[src/rtl/cpack_pkg.sv]
// rtl/cpack_pkg.sv - code types and helpers shared by the cpack compressor and decoder
package cpack_pkg;

    localparam int CPACK_WORD_W = 32;

    typedef enum logic [2:0] {
        ZZZZ = 3'd0,
        XXXX = 3'd1,
        MMMM = 3'd2,
        MMXX = 3'd3,
        ZZZX = 3'd4,
        MMMX = 3'd5
    } cpack_code_e;

    // Codes carrying a non-trivial literal become new dictionary entries
    function automatic logic code_pushes(input logic [2:0] code);
        return (code == XXXX) || (code == MMXX) || (code == MMMX);
    endfunction

    function automatic logic code_is_match(input logic [2:0] code);
        return (code == MMMM) || (code == MMXX) || (code == MMMX);
    endfunction

endpackage

[src/rtl/cpack_dict_decoder_if.sv]
// rtl/cpack_dict_decoder_if.sv - code input and word output handshakes of the dictionary decoder
interface cpack_dict_decoder_if #(
    parameter int DATA_WIDTH = 32,
    parameter int IDX_W      = 4
);
    logic                  i_valid;
    logic                  o_ready;
    logic [2:0]            i_code;
    logic [IDX_W-1:0]      i_idx;
    logic [DATA_WIDTH-1:0] i_lit;
    logic                  o_valid;
    logic                  i_ready;
    logic [DATA_WIDTH-1:0] o_data;
    logic                  o_wrap;

    modport slave (
        input  i_valid, i_code, i_idx, i_lit, i_ready,
        output o_ready, o_valid, o_data, o_wrap
    );

    modport master (
        output i_valid, i_code, i_idx, i_lit, i_ready,
        input  o_ready, o_valid, o_data, o_wrap
    );
endinterface

[src/rtl/cpack_dict_regfile.sv]
// rtl/cpack_dict_regfile.sv - dictionary storage, one synchronous write port and one combinational read port
module cpack_dict_regfile #(
    parameter int DATA_WIDTH   = 32,
    parameter int DICT_ENTRIES = 16,
    parameter int IDX_W        = $clog2(DICT_ENTRIES)
) (
    input  logic                  i_clk,
    input  logic                  we,
    input  logic [IDX_W-1:0]      waddr,
    input  logic [DATA_WIDTH-1:0] wdata,
    input  logic [IDX_W-1:0]      raddr,
    output logic [DATA_WIDTH-1:0] rdata
);
    // No reset: a legal stream never reads an entry before writing it
    logic [DATA_WIDTH-1:0] mem [DICT_ENTRIES];

    always_ff @(posedge i_clk) begin
        if (we) begin
            mem[waddr] <= wdata;
        end
    end

    assign rdata = mem[raddr];
endmodule

[src/rtl/cpack_dict_decoder.sv]
// rtl/cpack_dict_decoder.sv - FIFO-dictionary word reconstruction; CPACK_DICT_CHK_EN adds sticky o_err
module cpack_dict_decoder
    import cpack_pkg::*;
#(
    parameter int DATA_WIDTH   = CPACK_WORD_W,
    parameter int DICT_ENTRIES = 16,
    parameter int IDX_W        = $clog2(DICT_ENTRIES)
) (
    input  logic i_clk,
    input  logic i_reset,
    input  logic i_flush,
    cpack_dict_decoder_if.slave bus
`ifdef CPACK_DICT_CHK_EN
    ,
    output logic o_err
`endif
);
    logic                  accept;
    logic                  push_en;
    logic [DATA_WIDTH-1:0] dict_rd;
    logic [DATA_WIDTH-1:0] word;
    logic [IDX_W-1:0]      wr_ptr;
    logic                  valid_q;
    logic [DATA_WIDTH-1:0] data_q;
    logic                  wrap_q;

    assign bus.o_ready = !valid_q || bus.i_ready;
    assign bus.o_valid = valid_q;
    assign bus.o_data  = data_q;
    assign bus.o_wrap  = wrap_q;

    assign accept  = bus.i_valid && bus.o_ready;
    // A flush in the same cycle drops the push so both sides restart from entry 0
    assign push_en = accept && code_pushes(bus.i_code) && !i_flush;

    cpack_dict_regfile #(
        .DATA_WIDTH  (DATA_WIDTH),
        .DICT_ENTRIES(DICT_ENTRIES),
        .IDX_W       (IDX_W)
    ) u_regfile (
        .i_clk (i_clk),
        .we    (push_en),
        .waddr (wr_ptr),
        .wdata (word),
        .raddr (bus.i_idx),
        .rdata (dict_rd)
    );

    always_comb begin
        word = '0;
        case (bus.i_code)
            ZZZZ:    word = '0;
            XXXX:    word = bus.i_lit;
            MMMM:    word = dict_rd;
            MMXX:    word = {dict_rd[31:16], bus.i_lit[15:0]};
            ZZZX:    word = DATA_WIDTH'(bus.i_lit[7:0]);
            MMMX:    word = {dict_rd[31:8], bus.i_lit[7:0]};
            default: word = '0;
        endcase
    end

    always_ff @(posedge i_clk or posedge i_reset) begin
        if (i_reset) begin
            valid_q <= 1'b0;
            data_q  <= '0;
            wrap_q  <= 1'b0;
            wr_ptr  <= '0;
        end else begin
            wrap_q <= push_en && (wr_ptr == IDX_W'(DICT_ENTRIES - 1));
            if (accept) begin
                valid_q <= 1'b1;
                data_q  <= word;
            end else if (bus.i_ready) begin
                valid_q <= 1'b0;
            end
            if (i_flush) begin
                wr_ptr <= '0;
            end else if (push_en) begin
                wr_ptr <= wr_ptr + 1'b1;
            end
        end
    end

`ifdef CPACK_DICT_CHK_EN
    logic [IDX_W:0] fill_cnt;

    always_ff @(posedge i_clk or posedge i_reset) begin
        if (i_reset) begin
            fill_cnt <= '0;
            o_err    <= 1'b0;
        end else if (i_flush) begin
            fill_cnt <= '0;
            o_err    <= 1'b0;
        end else begin
            if (push_en && (fill_cnt != (IDX_W+1)'(DICT_ENTRIES))) begin
                fill_cnt <= fill_cnt + 1'b1;
            end
            if (accept && code_is_match(bus.i_code) && ({1'b0, bus.i_idx} >= fill_cnt)) begin
                o_err <= 1'b1;
            end
        end
    end
`endif
endmodule
[src/flat_wrapper.sv]
// flat-port wrapper written by rule: the top's interface ports become plain ports
module cpack_dict_decoder_flat import cpack_pkg::*;
#(
    parameter int DATA_WIDTH   = CPACK_WORD_W,
    parameter int DICT_ENTRIES = 16,
    parameter int IDX_W        = $clog2(DICT_ENTRIES)
)
  (i_clk, i_reset, i_flush, bus_i_valid, bus_i_code, bus_i_idx, bus_i_lit, bus_i_ready, bus_o_ready, bus_o_valid, bus_o_data, bus_o_wrap);
  cpack_dict_decoder_if #(.DATA_WIDTH(DATA_WIDTH), .IDX_W(IDX_W)) bus_i ();
  input  logic i_clk;
  input  logic i_reset;
  input  logic i_flush;
  input wire logic [$bits(bus_i.i_valid)-1:0] bus_i_valid;
  input wire logic [$bits(bus_i.i_code)-1:0] bus_i_code;
  input wire logic [$bits(bus_i.i_idx)-1:0] bus_i_idx;
  input wire logic [$bits(bus_i.i_lit)-1:0] bus_i_lit;
  input wire logic [$bits(bus_i.i_ready)-1:0] bus_i_ready;
  output wire logic [$bits(bus_i.o_ready)-1:0] bus_o_ready;
  output wire logic [$bits(bus_i.o_valid)-1:0] bus_o_valid;
  output wire logic [$bits(bus_i.o_data)-1:0] bus_o_data;
  output wire logic [$bits(bus_i.o_wrap)-1:0] bus_o_wrap;
  assign bus_i.i_valid = bus_i_valid;
  assign bus_i.i_code = bus_i_code;
  assign bus_i.i_idx = bus_i_idx;
  assign bus_i.i_lit = bus_i_lit;
  assign bus_i.i_ready = bus_i_ready;
  assign bus_o_ready = bus_i.o_ready;
  assign bus_o_valid = bus_i.o_valid;
  assign bus_o_data = bus_i.o_data;
  assign bus_o_wrap = bus_i.o_wrap;
  cpack_dict_decoder #(.DATA_WIDTH(DATA_WIDTH), .DICT_ENTRIES(DICT_ENTRIES), .IDX_W(IDX_W)) u_core (.i_clk(i_clk), .i_reset(i_reset), .i_flush(i_flush), .bus(bus_i));
endmodule
[config.mk]
export PLATFORM = asap7
export DESIGN_NAME = cpack_dict_decoder_flat
export DESIGN_NICKNAME = d
export VERILOG_FILES = /design/src/rtl/cpack_pkg.sv /design/src/rtl/cpack_dict_decoder_if.sv /design/src/rtl/cpack_dict_regfile.sv /design/src/rtl/cpack_dict_decoder.sv /design/src/flat_wrapper.sv
export SDC_FILE = /design/constraint.sdc
export NUM_CORES = 1
export LEC_CHECK = 0
export ABC_AREA = 1
export BUFFER_PORTS_ARGS = -buffer_cell BUFx2_ASAP7_75t_R
export CORE_MARGIN = 2
export CORE_UTILIZATION = 35
export CORNER = WC
export CTS_CLUSTER_SIZE = 14
export DETAILED_ROUTE_END_ITERATION = 7
export SYNTH_ARGS = -nofsm -noshare
export SYNTH_HDL_FRONTEND = slang
export SYNTH_SLANG_ARGS = --single-unit
[constraint.sdc]
# times in ps, capacitances in fF
create_clock -name i_clk -period 588 [get_ports i_clk]
set_input_delay 117.6 -clock i_clk [delete_from_list [all_inputs] [get_ports i_clk]]
set_output_delay 117.6 -clock i_clk [all_outputs]
set_load 1 [all_outputs]
==> reports/results.ini <==
[timing]
rsz0062_at_grt=false
slew_viol_final=0
fin_crit_ps=560
period_share_pct=95.3
hold_viol_final=0
worst_slew_pin_slew_ps=244
fmax_mhz=1780
fin_skew_ps=16.7
relSlewSlack_pct=23.8
setup_viol=0

[layout]
area_delta_synth_final_pct=6.89
drive_gt1_share_pct=18.3
final_area_sq_um=441
num_antenna_cells=0
final_net_count=3235

[floorplanning]
core_sq_um=1160
floorplan.io_pins=79
die_x_um=38.3
initial_core_util_pct=35.4
rows=126
dieArea_sq_um=1470
die_h_um=38.3

[detailed_routing]
top_layer_used=M5
avgRoutedWirePerCell_um=3.05
wl_m3_um=5290
drc=0
first_iter_violations=508
dr.pass1.iters=6
num_vias=28600
wl_m2_um=4410
wl_m4_um=851
ant_nets=0
routed_wl_um=10700
via_per_inst=8.13

[critical_path]
r2r-end=u_core.u_regfile.mem[0][3]
startpoint_type=register
end_kind=register
r2r_start=u_core.bus.o_valid
crit_fanout=12
critPathCapture=u_core.u_regfile.mem[0][3]
cp_data_required_time_ps=694
reg2reg_depth=9
startpoint=u_core.bus.o_valid
r2r_setup_slack_ps=28
crit_type=reg2reg
arrival_ps=666

[power]
leakage_nw=5240
worst_ir_drop_vdd_uv=1830
p_per_area_nw_per_um2=4520
total_power_mw=1.99

[logic_synthesis]
synth_warnings=1
synth_area_sq_um=412
synth.avg_cell_area_sq_um=0.133
synth_cells=3101
yosysUniqueCellTypes=28
synth.area.top_cells=DFFHQNx1 (36%), AOI21x1 (18%), OAI21x1 (12%), AO21x1 (9.2%), NAND2x1 (4.8%)
ys_ff_latch=550
synth_top_cell_by_area=DFFHQNx1
seq_area_frac_synth_pct=39.7
yosysTopAreaCellShare_pct=36.2

[clock_network]
clk_latency_ps=144
clock_path_buffers=3
cts_max_level=2
clkSlewWorstSetupHoldPaths_ps=20
cts_root_buffer=BUFx8
cts_tree=done
cts_sinks=550
cts_made_buffers=45

[placement]
port_buffers=78
post-dp-hpwl_um=7120
place.gp.congestion=0.552
place_area_sq_um=426

[grt]
overflow=0
grt_max_degree=55
grt_pass1_vias=25100
track_usage_pct=8.59
grt_pass1_wl_um=15800

[outcome]
outcome=complete, no violations

[job]
cap_violations=0

[min_path]
hold_class=in2reg

-- sequential cells by signal (all words and copies together), names as in the netlist --
register,cells
u_core.bus.o_data,32
u_core.bus.o_valid,1
u_core.bus.o_wrap,1
u_core.u_regfile.mem,512
u_core.wr_ptr,4
-- power by group --
| group | leakage [nW] | switching [mW] | internal (mW) |
|---|---|---|---|
| Clock | 319 | 0.326 | 0.407 |
| Combinational | 3190 | 0.180 | 0.116 |
| Sequential | 1730 | 0.0261 | 0.931 |
-- cell type report --
| cell class | instances | area [sq um] |
|---|---|---|
| inverters | 185 | 8.72 |
| clock buffers | 57 | 14.6 |
| well taps | 316 | 9.21 |
| clock inverters | 3 | 0.612 |
| multi-input cells | 2080 | 214 |
| fillers | 5474 | 724 |
| flip-flops and latches | 550 | 164 |
| repair buffers | 291 | 28.0 |
| tie cells | 38 | 1.66 |
-- metrics by stage --
stage / hold WS, ps / TNS [ps] / utilization (%) / instances / setup slack [ps]
floorplan: 90.3 / 0 / - / 3138 / 86.7
global placement: 92.0 / -4.62 / 36.5 / 3459 / -4.62
detailed placement: 92.6 / -12.6 / 36.5 / 3459 / -10.4
CTS: 1.26 / 0 / 37.8 / 3519 / 29.5
global route: 8.79 / 0 / 37.8 / 3520 / 1.27
finish: 17.3 / 0 / 37.8 / 3520 / 27.6
-- synthesized netlist by cell type --
| cell | n |
|---|---|
| BUFx4 | 4 |
| NOR2x2 | 3 |
| AOI211x1 | 1 |
| OR3x1 | 4 |
| BUFx5 | 2 |
| AO21x1 | 433 |
| AND3x1 | 11 |
| NAND2x1 | 228 |
| AO32x1 | 2 |
| INVx3 | 2 |
| OR2x2 | 1 |
| BUFx6f | 21 |
| DFFASRHQNx1 | 38 |
| AND2x2 | 198 |
| TIEHIx1 | 1 |
| DFFHQNx1 | 512 |
| BUFx12f | 1 |
| INVx4 | 2 |
| NOR2x1 | 112 |
| INVx2 | 6 |
| NAND2x2 | 12 |
| OAI21x1 | 441 |
| BUFx3 | 72 |
| AOI21x1 | 631 |
| BUFx4f | 52 |
| BUFx2 | 133 |
| INVx1 | 175 |
| OA21x2 | 3 |
-- placed cells by master, fill, tap and decap left out, types with 2 or more instances in the layout --
cell / Yosys / routed
OA21x2: 3 / 3
AO32x1: 2 / 2
NOR2x1: 112 / 112
AND3x1: 11 / 11
INVx3: 2 / 8
DFFHQNx1: 512 / 512
AO21x1: 433 / 433
BUFx2: 133 / 165
NAND2x1: 228 / 228
BUFx16f: 0 / 40
BUFx6f: 21 / 73
BUFx3: 72 / 50
OR3x1: 4 / 4
DFFASRHQNx1: 38 / 38
BUFx8: 0 / 7
INVx2: 6 / 7
BUFx5: 2 / 12
OAI21x1: 441 / 441
NOR2x2: 3 / 3
NAND2x2: 12 / 12
AND2x2: 198 / 198
AOI21x1: 631 / 631
INVx1: 175 / 167
TIEHIx1: 1 / 38
INVx8: 0 / 2
-- repair_timing --
| action | 4_1_cts | 5_1_grt |
|---|---|---|
| hold buffers | 0 | 1 |
| setup buffers | 0 | 0 |
| gates resized for setup | 0 | 0 |
| endpoints found under the hold margin | 0 | 1 |
-- routing by layer --
layer | up-vias | GRT usage [%]
M1 | 10500 | -
M2 | 16500 | 21.1
M3 | 1421 | 17.8
M4 | 149 | 1.50
M5 | 0 | 1.13
M6 | 0 | 0
M7 | - | 0
-- kinds of logic after synthesis --
logic type / after synthesis / share of synthesized area [%]
DFF: 550 / 39.7
AOI/OAI and AO/OA: 1511 / 39.7
and+or+nand+nor: 569 / 12.3
buffers and inverters: 470 / 8.33
other: 1 / 0.0106
-- critical path, cell delays in order, from the launching register on --
cell and delay, ps:
DFFASRHQNx1 97, INVx3 24, NAND2x2 19, NAND2x2 29, OR3x1 77, NOR2x2 65, NAND2x1 58, BUFx2 94
NAND2x1 33, OAI21x1 16
-- worst min-delay path by stage --
stage / start / end / slack, ps / cells past startpoint
floorplan: u_core.u_regfile.mem[0][1] / u_core.u_regfile.mem[0][1] / 90 / 2
global placement: u_core.u_regfile.mem[4][16] / u_core.u_regfile.mem[4][16] / 92 / 2
detailed placement: u_core.u_regfile.mem[12][28] / u_core.u_regfile.mem[12][28] / 93 / 2
CTS: bus_i_valid / u_core.bus.o_valid / 1 / 2
global route: bus_i_ready / u_core.bus.o_valid / 9 / 3
finish: bus_i_ready / u_core.bus.o_valid / 17 / 3
(Power assumes the default switching activity.)
